<file path="config.mk">
export PLATFORM = ihp-sg13g2
export DESIGN_NAME = updown_mod_counter
export DESIGN_NICKNAME = d
export VERILOG_FILES = /design/src/rtl/updown_mod_counter.sv
export SDC_FILE = /design/constraint.sdc
export NUM_CORES = 1
export LEC_CHECK = 0
export BUFFER_PORTS_ARGS = -buffer_cell sg13g2_buf_2
export CELL_PAD_IN_SITES_DETAIL_PLACEMENT = 2
export CELL_PAD_IN_SITES_GLOBAL_PLACEMENT = 2
export CORE_AREA = 18 18 81 84
export CTS_BUF_LIST = sg13g2_buf_16
export DETAILED_ROUTE_END_ITERATION = 10
export DIE_AREA = 0 0 99 102
export HOLD_SLACK_MARGIN = 0.02
export PLACE_DENSITY = 0.88
export RECOVER_POWER = 100
export SLEW_MARGIN = 20
export SYNTH_ARGS = -nofsm -noshare
export SYNTH_HDL_FRONTEND = slang
export SYNTH_SLANG_ARGS = --single-unit
</file>
<file path="constraint.sdc">
create_clock -name clk -period 1.45 [get_ports clk]
set_clock_uncertainty 0.15 [all_clocks]
set_input_delay 0.145 -clock clk [delete_from_list [all_inputs] [get_ports clk]]
set_output_delay 0.145 -clock clk [all_outputs]
set_load 0.01 [all_outputs]
</file>
<file path="src/rtl/updown_mod_counter.sv">
// Parametrised modulo-N up/down counter with load, terminal-count and wrap pulse.
// Define COUNTER_SATURATE_EN to hold at the range ends instead of wrapping.
module updown_mod_counter #(
  parameter int WIDTH     = 8,
  parameter int MODULO    = 256,
  parameter int RESET_VAL = 0
) (
  input  logic             clk,
  input  logic             reset,
  input  logic             en,
  input  logic             up_dn,
  input  logic             load,
  input  logic [WIDTH-1:0] load_val,
  output logic [WIDTH-1:0] count,
  output logic             tc,
  output logic             wrap
);

  localparam logic [WIDTH-1:0] MAX_VAL = WIDTH'(MODULO - 1);
  localparam logic [WIDTH-1:0] RST_VAL = WIDTH'(RESET_VAL);

  generate
    if ((WIDTH < 2) || (MODULO < 2) ||
        ((WIDTH < 31) && (MODULO > (1 << WIDTH))) ||
        (RESET_VAL < 0) || (RESET_VAL >= MODULO)) begin : g_bad_params
      $error("updown_mod_counter: illegal WIDTH/MODULO/RESET_VAL combination");
    end
  endgenerate

  logic [WIDTH-1:0] next_count;
  logic             next_wrap;
  logic             at_top;
  logic             at_bot;

  // Range ends are found by compare so MODULO == 2**WIDTH behaves like any other modulus.
  assign at_top = (count == MAX_VAL);
  assign at_bot = (count == '0);
  assign tc     = up_dn ? at_top : at_bot;

  always_comb begin
    next_count = count;
    next_wrap  = 1'b0;
    if (load) begin
      next_count = (load_val > MAX_VAL) ? MAX_VAL : load_val;
    end else if (en) begin
      if (up_dn) begin
        if (at_top) begin
`ifdef COUNTER_SATURATE_EN
          next_count = count;
`else
          next_count = '0;
`endif
          next_wrap  = 1'b1;
        end else begin
          next_count = count + 1'b1;
        end
      end else begin
        if (at_bot) begin
`ifdef COUNTER_SATURATE_EN
          next_count = count;
`else
          next_count = MAX_VAL;
`endif
          next_wrap  = 1'b1;
        end else begin
          next_count = count - 1'b1;
        end
      end
    end
  end

  always_ff @(posedge clk) begin
    if (reset) begin
      count <= RST_VAL;
      wrap  <= 1'b0;
    end else begin
      count <= next_count;
      wrap  <= next_wrap;
    end
  end

endmodule

</file>
Word-level counts from Yosys, hierarchy flattened
Index checks and enable logic that the tools add are counted.

Register bits after elaboration: 9. Input port bits: 13. Output and inout bits: 10. Logic and storage cells: 18.

$add $sub $neg: 2. Equality and inequality tests: 1. Muxes and demuxes: 9. Bitwise gates (word level): 1. Reductions and logical operators: 3.

Operators by type and width (number): 8-bit 2-to-1 mux (5); 8-bit by 1-bit adder with 8-bit output, second input constant (1); 8-bit == test, second input constant (1); 8-bit zero test (1); 8-bit by 1-bit subtractor with 8-bit output, second input constant (1); 1-bit 2-to-1 mux (4); 3-bit OR reduction (1); 2-bit nonzero test (1); 1-bit NOT (1).

Depth between registers and ports, before layout
Gate-level depths: netlist of the first run.

Depth in word-level cells: 5. Mapped depth: 5.

Worst setup path before layout of the first run
Ideal clock, no wire load.

Path kind: reg2reg. Start: register count[0]. End: register count[6]. Library setup time: 0.122 ns. Arrival: 0.852 ns. Required time: 1.178 ns. Setup slack: 0.326 ns. Stages on the path, launching flop included: 5. Cells stage by stage: dfrbpq_1 -> nor4_2 -> a22oi_1 -> or4_1 -> nand4_1.

Longest elaborated chain between the ends: 5. Elaborated cells between the ends (all ways): 9. Those cells by class: add/sub (2); eq/ne (1); mux (5); reduce/logical (1).

RTL lines: from (decl) (RTL line 14) `output logic [WIDTH-1:0] count,`; from (signal assigned) (RTL line 77) `count <= next_count;`; 8-bit by 1-bit subtractor with 8-bit output (tied with other cells) (RTL line 66) `next_count = count - 1'b1;`; 8-bit 2-to-1 mux (on tied branches) (RTL line 58, 47); 8-bit 2-to-1 mux * (RTL line 46) `if (up_dn) begin`; 8-bit 2-to-1 mux * (RTL line 45) `end else if (en) begin`; 8-bit 2-to-1 mux * (RTL line 43) `if (load) begin`.

Mark *: on every way between the ends. The rest lies on a longest branch, timed or not. The select of a mux whose other input is x is not followed. A chain may end at the register's enable or synchronous reset.

Worst setup path in the final report of the first run
Start: register count[0]. End: output port tc.

Longest elaborated chain between the ends: 2. Elaborated cells between the ends (all ways): 3. Those cells by class: eq/ne (1); mux (1); reduce/logical (1).

RTL lines: 8-bit == test / 8-bit zero test (equally long branches) (RTL line 36, 37); 1-bit 2-to-1 mux * (RTL line 38) `assign tc = up_dn ? at_top : at_bot;`; to (decl) (RTL line 15) `output logic tc,`.

Mark *: on every way between the ends. The rest lies on a longest branch, timed or not.

==> results.py, run 1 <==
metrics = {
    "status": {
        "outcome": "complete, no violations",
    },
    "worst_setup_path": {
        "rr_worst_depth": 6,
        "critPathRequiredTime_ns": 1.15,
        "cp_top_family": "simple AND/OR/NAND/NOR gates",
        "crit_fanout": 7,
        "path_cells": "nor4_2 -> a22oi_1 -> or2_1 -> nor2_1 -> buf_2",
        "crit_path_start": "count[0]$_SDFFE_PP0P_",
        "cp.buffers_inverters": 1,
        "crit_arrival_ns": 1.11,
        "worstSetupEndpointType": "output pin",
        "ff2ff_setup_slack_ns": 0.07,
        "critical_path_class": "reg2out",
        "cp-start-kind": "flip-flop",
        "r2r-start": "count[0]$_SDFFE_PP0P_",
        "reg2reg_to": "count[6]$_SDFFE_PP0P_",
        "cp_slowest_cell": "dfrbpq_1",
        "cp_slowest_stage_delay_ns": 0.25,
    },
    "logic_synthesis": {
        "ys_top_cells_by_area": "dfrbpq_1, xor2_1, nand3_1",
        "yosys.area.top_type": "dfrbpq_1",
        "synthCells": 79,
        "netlist_area_mm2": 0.00116,
        "synth_top_area_share": 0.379,
        "yosys_warnings": 1,
        "synth_cell_types": 25,
        "synth_comb_area_leader": "simple AND/OR/NAND/NOR gates",
        "seq_area_frac_synth": 0.379,
        "syn_area_per_cell_um2": 14.7,
        "synth_xor_area_frac": 0.0874,
        "synth-simple-area-share": 0.318,
        "muxShareOfSynthArea": 0.0156,
        "synth_compound_area_frac": 0.142,
        "ys_ff_latch": 9,
    },
    "power_and_ir_drop": {
        "p_per_area_mw_per_mm2": 556,
        "peakVddDrop_mv": 5.45,
        "intPower_w": 0.000704,
        "seqPwrFrac": 0.432,
        "p_leak_nw": 158,
        "switching_share": 0.188,
        "p_comb_frac": 0.114,
        "p_switching_w": 0.000164,
        "clockPowerShare": 0.454,
    },
    "timing": {
        "drv_fanout": 0,
        "fin_ws_ns": 0.0470,
        "tightest_slew_ns": 0.192,
        "period_needed_ns": 1.40,
        "hold_viol_final": 0,
        "setup_violations": 0,
        "hold_slack_ns": 0.0455,
        "period_share": 0.968,
        "max_slew_margin": 0.924,
        "max_freq_mhz": 713,
        "drv_slew": 0,
    },
    "clock_network": {
        "cts_tree": "done",
        "holdBufCountCts": 0,
        "cts_max_level": 1,
        "cts_root_buffer": "buf_16",
        "cts_sinks": 9,
        "numCtsBuffers": 3,
        "ctsResizeCount": 0,
        "cts_max_path_buffers": 2,
        "clock_latency_ns": 0.12,
        "cts_setup_buffers": 0,
        "clkTransAtPathRegs_ns": 0.02,
    },
    "finish": {
        "areaGrowthSynthToFinish_pct": 34.2,
        "finish.net_count": 131,
        "num_antenna_cells": 0,
        "layout-drive-gt1-share": 0.154,
        "stdcell_area_mm2": 0.00156,
    },
    "grt": {
        "grt-ovfl-total": 0,
        "grt_pass1_vias": 760,
        "grt_usage": 0.0468,
        "grt_max_degree": 9,
        "grt_antenna_before_repair": 0,
        "grt_pass1_wl_mm": 5.02,
    },
    "die": {
        "start_util": 0.290,
        "die_y_um": 102,
        "n_tap_cell": 0,
        "ios": 23,
        "rows": 17,
        "die_area_mm2": 0.0101,
        "die_w_um": 99,
        "design.core.area_mm2": 0.00401,
    },
    "detailed_routing": {
        "vias_per_cell": 5.84,
        "dr.pass1.iters": 4,
        "finalWirelength_mm": 3.19,
        "ant_nets": 0,
        "drt_iter0_drc": 23,
        "drc": 0,
        "wl_per_cell_um": 27.3,
        "num_vias": 683,
    },
    "hold_path": {
        "hold_start": "reset",
        "hold_depth": 2,
        "holdPathEnd": "count[0]$_SDFFE_PP0P_",
        "min_path_type": "in2reg",
    },
    "placement": {
        "portBuffers": 22,
        "pre_cts_slack_ns": 0.158,
        "post-dp-hpwl_mm": 2.52,
        "place_congestion": 0.489,
        "place_area_mm2": 0.00140,
    },
    "job": {
        "drv_cap": 0,
    },
}
-- synthesized netlist by cell type --
master and count:
nand4_1 1, nand2_1 6, nor2b_1 1, xnor2_1 2, a21o_1 1, and4_1 3, dfrbpq_1 9, buf_1 2
buf_8 1, tiehi 1, a22oi_1 4, nor4_2 1, a21oi_1 5, inv_1 4, o21ai_1 7, nor3_1 2
or2_1 1, nand3_1 7, xor2_1 5, nand2b_1 2, and2_1 3, or4_1 3, nor2_1 5, or3_1 2
mux2_1 1
-- layout make-up --
type | count | area [um2]
tie cells | 9 | 65.3
fillers | 288 | 2450
clock buffers | 3 | 136
flip-flops and latches | 9 | 441
repair buffers | 29 | 236
inverters | 4 | 21.8
multi-input cells | 62 | 655
clock inverters | 1 | 5.44
-- routing by layer --
metal,global-route usage,share of wire,wire [um],up-vias
Metal4,0,0.0066,21,0
Metal1,-,-,-,357
Metal2,0.130,0.60,1910,322
Metal3,0.0643,0.40,1270,4
Metal5,0,0,0,-
-- registers in the layout (all words and copies together) (netlist names) --
register / flops
wrap: 1
count: 8
-- cell usage in the layout, fill, tap and decap left out --
cell type and instances:
buf_1 15, buf_2 14, dfrbpq_1 9, tiehi 9
o21ai_1 7, nand3_1 7, nand2_1 6, xor2_1 5
nor2_1 5, inv_1 5, a21oi_1 5, a22oi_1 4
and4_1 3, and2_1 3, or4_1 3, buf_16 3
or3_1 2, xnor2_1 2, nand2b_1 2, nor3_1 2
nor4_2 1, or2_1 1, nor2b_1 1, mux2_1 1
a21o_1 1, nand4_1 1
-- cells by family after synthesis --
logic type,Yosys count
AOI/OAI and AO/OA,17
xor gates and xnor gates,7
buffers and inverters,7
DFF,9
muxes,1
other,1
and+or+nand+nor,37
-- stage by stage --
stage / instances / TNS, ns / power, W / util
floorplan: 87 / 0 / 0.000431 / -
global placement: 109 / 0 / 0.000467 / 0.350
detailed placement: 109 / 0 / 0.000474 / 0.350
CTS: 113 / 0 / 0.000877 / 0.386
global route: 117 / -0.0194 / 0.000905 / 0.389
finish: 117 / 0 / 0.000868 / 0.389
-- power by group through the flow --
stage,combinational [W],sequential (W),clock [W]
6_report,0.0000989,0.000375,0.000394
4_1_cts,0.0000982,0.000375,0.000404
5_1_grt,0.000110,0.000377,0.000417
3_3_place_gp,0.0000932,0.000374,0
2_1_floorplan,0.0000549,0.000376,0
3_5_place_dp,0.0000974,0.000377,0
-- worst max path at each step --
stage / endpoint / slack [ns] / cells past startpoint
finish: tc / 0.05 / 5
global route: tc / -0.02 / 5
CTS: tc / 0.01 / 5
detailed placement: tc / 0.16 / 5
global placement: tc / 0.22 / 5
floorplan: count[6]$_SDFFE_PP0P_ / 0.33 / 4
No activity file was read; power rests on OpenSTA's default activity.
==> inputs of run 2 (changes only) <==
--- a/config.mk
+++ b/config.mk
@@ -19,3 +19,4 @@
 export SYNTH_ARGS = -nofsm -noshare
 export SYNTH_HDL_FRONTEND = slang
 export SYNTH_SLANG_ARGS = --single-unit
+export TNS_END_PERCENT = 1
==> constraint.sdc (replaced) <==
create_clock -name clk -period 1.5 [get_ports clk]
set_clock_uncertainty 0.15 [all_clocks]
set_input_delay 0.15 -clock clk [delete_from_list [all_inputs] [get_ports clk]]
set_output_delay 0.15 -clock clk [all_outputs]
set_load 0.01 [all_outputs]
==> run 2 against run 1 <==
Net effect: flip-flop and latch count did not move; combinational power fell by 7.0%; cell count fell by 1.7%; largest cell class unchanged; register-to-register slack improved by 0.15 ns; sequential power fell by 3%; die area did not move; hold slack improved by 0.0095 ns; global-route usage fell by 0.44 points; core utilization fell by 0.45 points; first-iteration DRC count rose by 4.3%; power fell by 3.9%.
==> results.py, run 2 (synthesis gave the netlist of run 1 again) <==
metrics = {
    "status": {
        "outcome": "complete, no violations",
    },
    "finish": {
        "stdcell_area_mm2": 0.00154,
        "layout-drive-gt1-share": 0.139,
        "instances_no_fill": 115,
        "largest-register": "count",
        "areaGrowthSynthToFinish_pct": 32.6,
        "largest_register_ffs": 8,
        "nFillCells": 292,
        "largest_registers": "count x8, wrap x1",
        "final_cell_mix": "buf_1, buf_2, dfrbpq_1, tiehi",
        "num_antenna_cells": 0,
        "finish.net_count": 129,
        "final_common_cell": "buf_1",
    },
    "timing": {
        "max_slew_margin": 0.925,
        "max_freq_mhz": 736,
        "setup_violations": 0,
        "hold_slack_ns": 0.0550,
        "rsz0062_at_grt": "false",
        "hold_viol_final": 0,
        "period_needed_ns": 1.36,
        "tns_ns": 0,
        "period_share": 0.906,
        "drv_fanout": 0,
        "drv_slew": 0,
        "tightest_slew_ns": 0.189,
    },
    "grt": {
        "grt_pass1_wl_mm": 4.50,
        "grt_pass1_vias": 713,
        "grt_max_degree": 9,
        "grt_antenna_before_repair": 0,
        "grt_usage": 0.0424,
        "grt-ovfl-total": 0,
    },
    "placement": {
        "place_area_mm2": 0.00140,
        "dp.cells": 109,
        "portBuffers": 22,
        "place_congestion": 0.483,
        "post-dp-hpwl_mm": 2.29,
    },
    "worst_setup_path": {
        "cp_slowest_cell": "dfrbpq_1",
        "cp-start-kind": "flip-flop",
        "critical_path_class": "reg2out",
        "crit_fanout": 7,
        "critPathRequiredTime_ns": 1.20,
        "crit_arrival_ns": 1.06,
        "cp_slowest_stage_delay_ns": 0.28,
        "worstSetupEndpointType": "output pin",
        "path_cells": "and4_1 -> a22oi_1 -> or2_1 -> nor2_1 -> buf_1",
    },
    "job": {
        "drv_cap": 0,
    },
    "die": {
        "n_tap_cell": 0,
        "die_area_mm2": 0.0101,
        "rows": 17,
        "die_y_um": 102,
        "start_util": 0.290,
        "ios": 23,
        "die_w_um": 99,
        "design.core.area_mm2": 0.00401,
    },
    "clock_network": {
        "cts_sinks": 9,
        "clock_latency_ns": 0.12,
        "clkTransAtPathRegs_ns": 0.02,
        "cts_tree": "done",
        "cts_max_path_buffers": 2,
        "cts_max_level": 1,
        "numCtsBuffers": 3,
        "cts_root_buffer": "buf_16",
        "holdBufCountCts": 0,
    },
    "detailed_routing": {
        "drt_iter0_drc": 24,
        "ant_nets": 0,
        "wl_per_cell_um": 26.1,
        "drc": 0,
        "finalWirelength_mm": 3.00,
        "dr.pass1.iters": 4,
        "vias_per_cell": 5.67,
        "num_vias": 652,
    },
    "hold_path": {
        "min_path_type": "in2reg",
    },
    "power_and_ir_drop": {
        "power.total_w": 0.000834,
        "p_leak_nw": 157,
        "peakVddDrop_mv": 2.98,
        "p_per_area_mw_per_mm2": 541,
    },
}
run 2: cell count changes in the layout (fill, tap and decap cells not counted), sizes merged:
cell	change
buf	-2
run 2: routing by layer:
metal | wire [um] | vias to the layer above | track usage | part of all wire
Metal1 | - | 351 | - | -
Metal4 | 0 | 0 | 0 | 0
Metal3 | 1220 | 0 | 0.0624 | 0.41
Metal5 | 0 | - | 0 | 0
Metal2 | 1770 | 301 | 0.112 | 0.59
run 2: final cells by class:
type	instances	area, um2	area share
clock buffer	3	136	0.0882
clock inverter	1	5.44	0.00353
inverter	4	21.8	0.0141
multi-input combinational	62	655	0.425
sequential	9	441	0.286
tie	9	65.3	0.0424
timing repair buffer	27	218	0.141
run 2: worst max-delay path: cells and delay by family, from the launching register on:
family | cells | cell delay [ns]
simple gates | 3 | 0.43
compound gates | 1 | 0.13
flops | 1 | 0.28
buf+inv | 1 | 0.10
run 2: repair_timing:
action,4_1_cts,5_1_grt
gates resized for setup,0,0
endpoints found under the setup margin,0,1
setup buffers,0,2
run 2: power breakdown:
group	switching, W	total, W	internal (W)
Combinational	0.0000514	0.0000920	0.0000406
Clock	0.0000878	0.000381	0.000293
Sequential	0.0000162	0.000362	0.000345
Total	0.000155	0.000834	0.000679
run 2: worst paths after layout:
check                                           start               endpoint  slack [ns]  cells past startpoint
worst max-delay path            count[0]$_SDFFE_PP0P_                     tc        0.14                      5
worst min-delay path                            reset  count[0]$_SDFFE_PP0P_        0.06                      2
worst max register to register  count[0]$_SDFFE_PP0P_  count[6]$_SDFFE_PP0P_        0.22                      5
worst min register to register  count[4]$_SDFFE_PP0P_  count[4]$_SDFFE_PP0P_        0.25                      2
run 2: metrics by stage:
stage	worst slack (ns)	util
floorplan	0.372	-
global placement	0.263	0.350
detailed placement	0.199	0.350
CTS	0.0432	0.386
global route	0.0533	0.385
finish	0.142	0.385
==> inputs of run 3 (changes only) <==
--- a/config.mk
+++ b/config.mk
@@ -6,14 +6,14 @@
 export NUM_CORES = 1
 export LEC_CHECK = 0
 export BUFFER_PORTS_ARGS = -buffer_cell sg13g2_buf_2
-export CELL_PAD_IN_SITES_DETAIL_PLACEMENT = 2
-export CELL_PAD_IN_SITES_GLOBAL_PLACEMENT = 2
+export CELL_PAD_IN_SITES_DETAIL_PLACEMENT = 1
+export CELL_PAD_IN_SITES_GLOBAL_PLACEMENT = 1
 export CORE_AREA = 18 18 81 84
 export CTS_BUF_LIST = sg13g2_buf_16
 export DETAILED_ROUTE_END_ITERATION = 10
 export DIE_AREA = 0 0 99 102
 export HOLD_SLACK_MARGIN = 0.02
-export PLACE_DENSITY = 0.88
+export PLACE_DENSITY = 0.75
 export RECOVER_POWER = 100
 export SLEW_MARGIN = 20
 export SYNTH_ARGS = -nofsm -noshare
==> constraint.sdc (replaced) <==
create_clock -name clk -period 1.5 [get_ports clk]
set_clock_uncertainty 0.15 [all_clocks]
set_input_delay 0.375 -clock clk [delete_from_list [all_inputs] [get_ports clk]]
set_output_delay 0.375 -clock clk [all_outputs]
set_load 0.01 [all_outputs]
==> run 3 against run 2 <==
Net effect: core utilization is 1.9 points higher; hold slack better by 0.19 ns; via count is 5.5% higher; power is 0.13% higher; register-to-register slack worse by 0.06 ns; flip-flop and latch count stayed put; highest routed layer is now Metal4; global-route usage is 0.11 points higher; critical path type is now in2out.
==> results.py, run 3 (synthesis gave the netlist of run 1 again) <==
metrics = {
    "die": {
        "die_w_um": 99,
        "die_area_mm2": 0.0101,
        "start_util": 0.290,
        "design.core.area_mm2": 0.00401,
        "die_y_um": 102,
        "ios": 23,
        "n_tap_cell": 0,
        "rows": 17,
    },
    "placement": {
        "post-dp-hpwl_mm": 2.24,
        "dp.cells": 115,
        "place_congestion": 0.508,
        "portBuffers": 22,
    },
    "timing": {
        "period_needed_ns": 1.48,
        "drv_fanout": 0,
        "max_slew_margin": 0.926,
        "setup_violations": 0,
        "hold_slack_ns": 0.246,
        "max_freq_mhz": 675,
        "tightest_slew_ns": 0.185,
        "hold_viol_final": 0,
        "tns_ns": 0,
        "rsz0062_at_grt": "true",
        "drv_slew": 0,
        "period_share": 0.988,
    },
    "clock_network": {
        "numCtsBuffers": 3,
        "cts_root_buffer": "buf_16",
        "cts_tree": "done",
        "cts_max_path_buffers": 2,
        "cts_max_level": 1,
        "clkTransAtPathRegs_ns": 0.02,
        "cts_sinks": 9,
        "clock_latency_ns": 0.12,
    },
    "worst_setup_path": {
        "critPathRequiredTime_ns": 0.97,
        "critical_path_class": "in2out",
        "cp_slowest_stage_delay_ns": 0.17,
        "cp.buffers_inverters": 2,
        "cp-start-kind": "input pin",
        "crit_arrival_ns": 0.96,
        "path_cells": "buf_8 -> and4_1 -> a22oi_1 -> or2_1 -> nor2_2 -> buf_2",
        "cp_slowest_cell": "and4_1",
        "cp_top_family": "simple AND/OR/NAND/NOR gates",
        "worstSetupEndpointType": "output pin",
        "crit_fanout": 4,
    },
    "finish": {
        "nFillCells": 311,
        "num_antenna_cells": 0,
        "layout-drive-gt1-share": 0.180,
        "largest_register_ffs": 8,
        "ff_latch_area_um2": 443,
        "instances_no_fill": 122,
        "areaGrowthSynthToFinish_pct": 39.3,
        "final_cell_mix": "buf_1, buf_2, tiehi",
        "final_common_cell": "buf_1",
        "multi_input_area_um2": 659,
        "largest-register": "count",
        "largest_registers": "count x8, wrap x1",
        "finish.net_count": 136,
    },
    "power_and_ir_drop": {
        "p_leak_nw": 144,
        "peakVddDrop_mv": 3.38,
        "p_per_area_mw_per_mm2": 515,
    },
    "detailed_routing": {
        "ant_nets": 0,
        "finalWirelength_mm": 2.81,
        "drt_iter0_drc": 65,
        "wl_per_cell_um": 23.0,
        "num_vias": 688,
        "vias_per_cell": 5.64,
        "drc": 0,
        "dr.pass1.iters": 4,
    },
    "status": {
        "outcome": "complete, no violations",
    },
    "hold_path": {
        "min_path_type": "reg2reg",
    },
    "grt": {
        "grt-ovfl-total": 0,
        "grt_usage": 0.0436,
        "grt_max_degree": 9,
        "grt_pass1_vias": 731,
        "grt_antenna_before_repair": 0,
        "grt_pass1_wl_mm": 4.75,
    },
    "job": {
        "drv_cap": 0,
    },
}
-- run 3: changes by cell type in the layout (fill, tap and decap cells not counted), sizes merged --
cell | before | now
buf | 30 | 37
-- run 3: final timing paths --
path	cells after the start	end	slack, ns	from
setup / recovery	6	tc	0.02	up_dn
setup reg to reg	7	count[5]$_SDFFE_PP0P_	0.16	count[1]$_SDFFE_PP0P_
hold reg to reg	2	count[2]$_SDFFE_PP0P_	0.25	count[2]$_SDFFE_PP0P_
hold / removal	2	count[2]$_SDFFE_PP0P_	0.25	count[2]$_SDFFE_PP0P_
-- run 3: what timing repair did --
item,in CTS,in global routing
setup endpoints to repair,1,4
setup buffers,5,0
gates resized for setup,1,1
hold buffers,0,0
pin swaps,2,2
-- run 3: layout make-up --
class | count | area share
Inverter | 4 | 0.0134
Multi-Input combinational cell | 62 | 0.406
Sequential cell | 9 | 0.273
Clock buffer | 3 | 0.0840
Clock inverter | 1 | 0.00336
Timing Repair Buffer | 34 | 0.179
Tie cell | 9 | 0.0403
-- run 3: routing by layer --
layer	track usage	up-vias	wire length [um]
Metal5	0	-	0
Metal4	0	0	126
Metal3	0.0647	20	1190
Metal2	0.115	300	1490
Metal1	-	368	-
-- run 3: through the flow --
stage           util  worst slack [ns]  area, um2  power (W)
2_1_floorplan      -         0.0000265       1220   0.000417
3_3_place_gp   0.362           0.00825       1450   0.000456
3_5_place_dp   0.362          -0.00365       1450   0.000460
4_1_cts        0.410            0.0156       1650   0.000845
5_1_grt        0.404           -0.0487       1620   0.000869
6_report       0.404            0.0180       1620   0.000835
-- run 3: power breakdown --
group	internal (W)	total (W)	switching, W
clock	0.000293	0.000375	0.0000821
sequential	0.000346	0.000362	0.0000160
combinational	0.0000471	0.0000983	0.0000512
total	0.000686	0.000835	0.000149
-- run 3: worst reg2reg max path, stage by stage, from the launching register on --
cell and delay, ns:
dfrbpq_1 0.24, and4_1 0.19, a22oi_1 0.09, buf_1 0.08, buf_1 0.07, buf_1 0.12, o21ai_1 0.12, and4_1 0.16
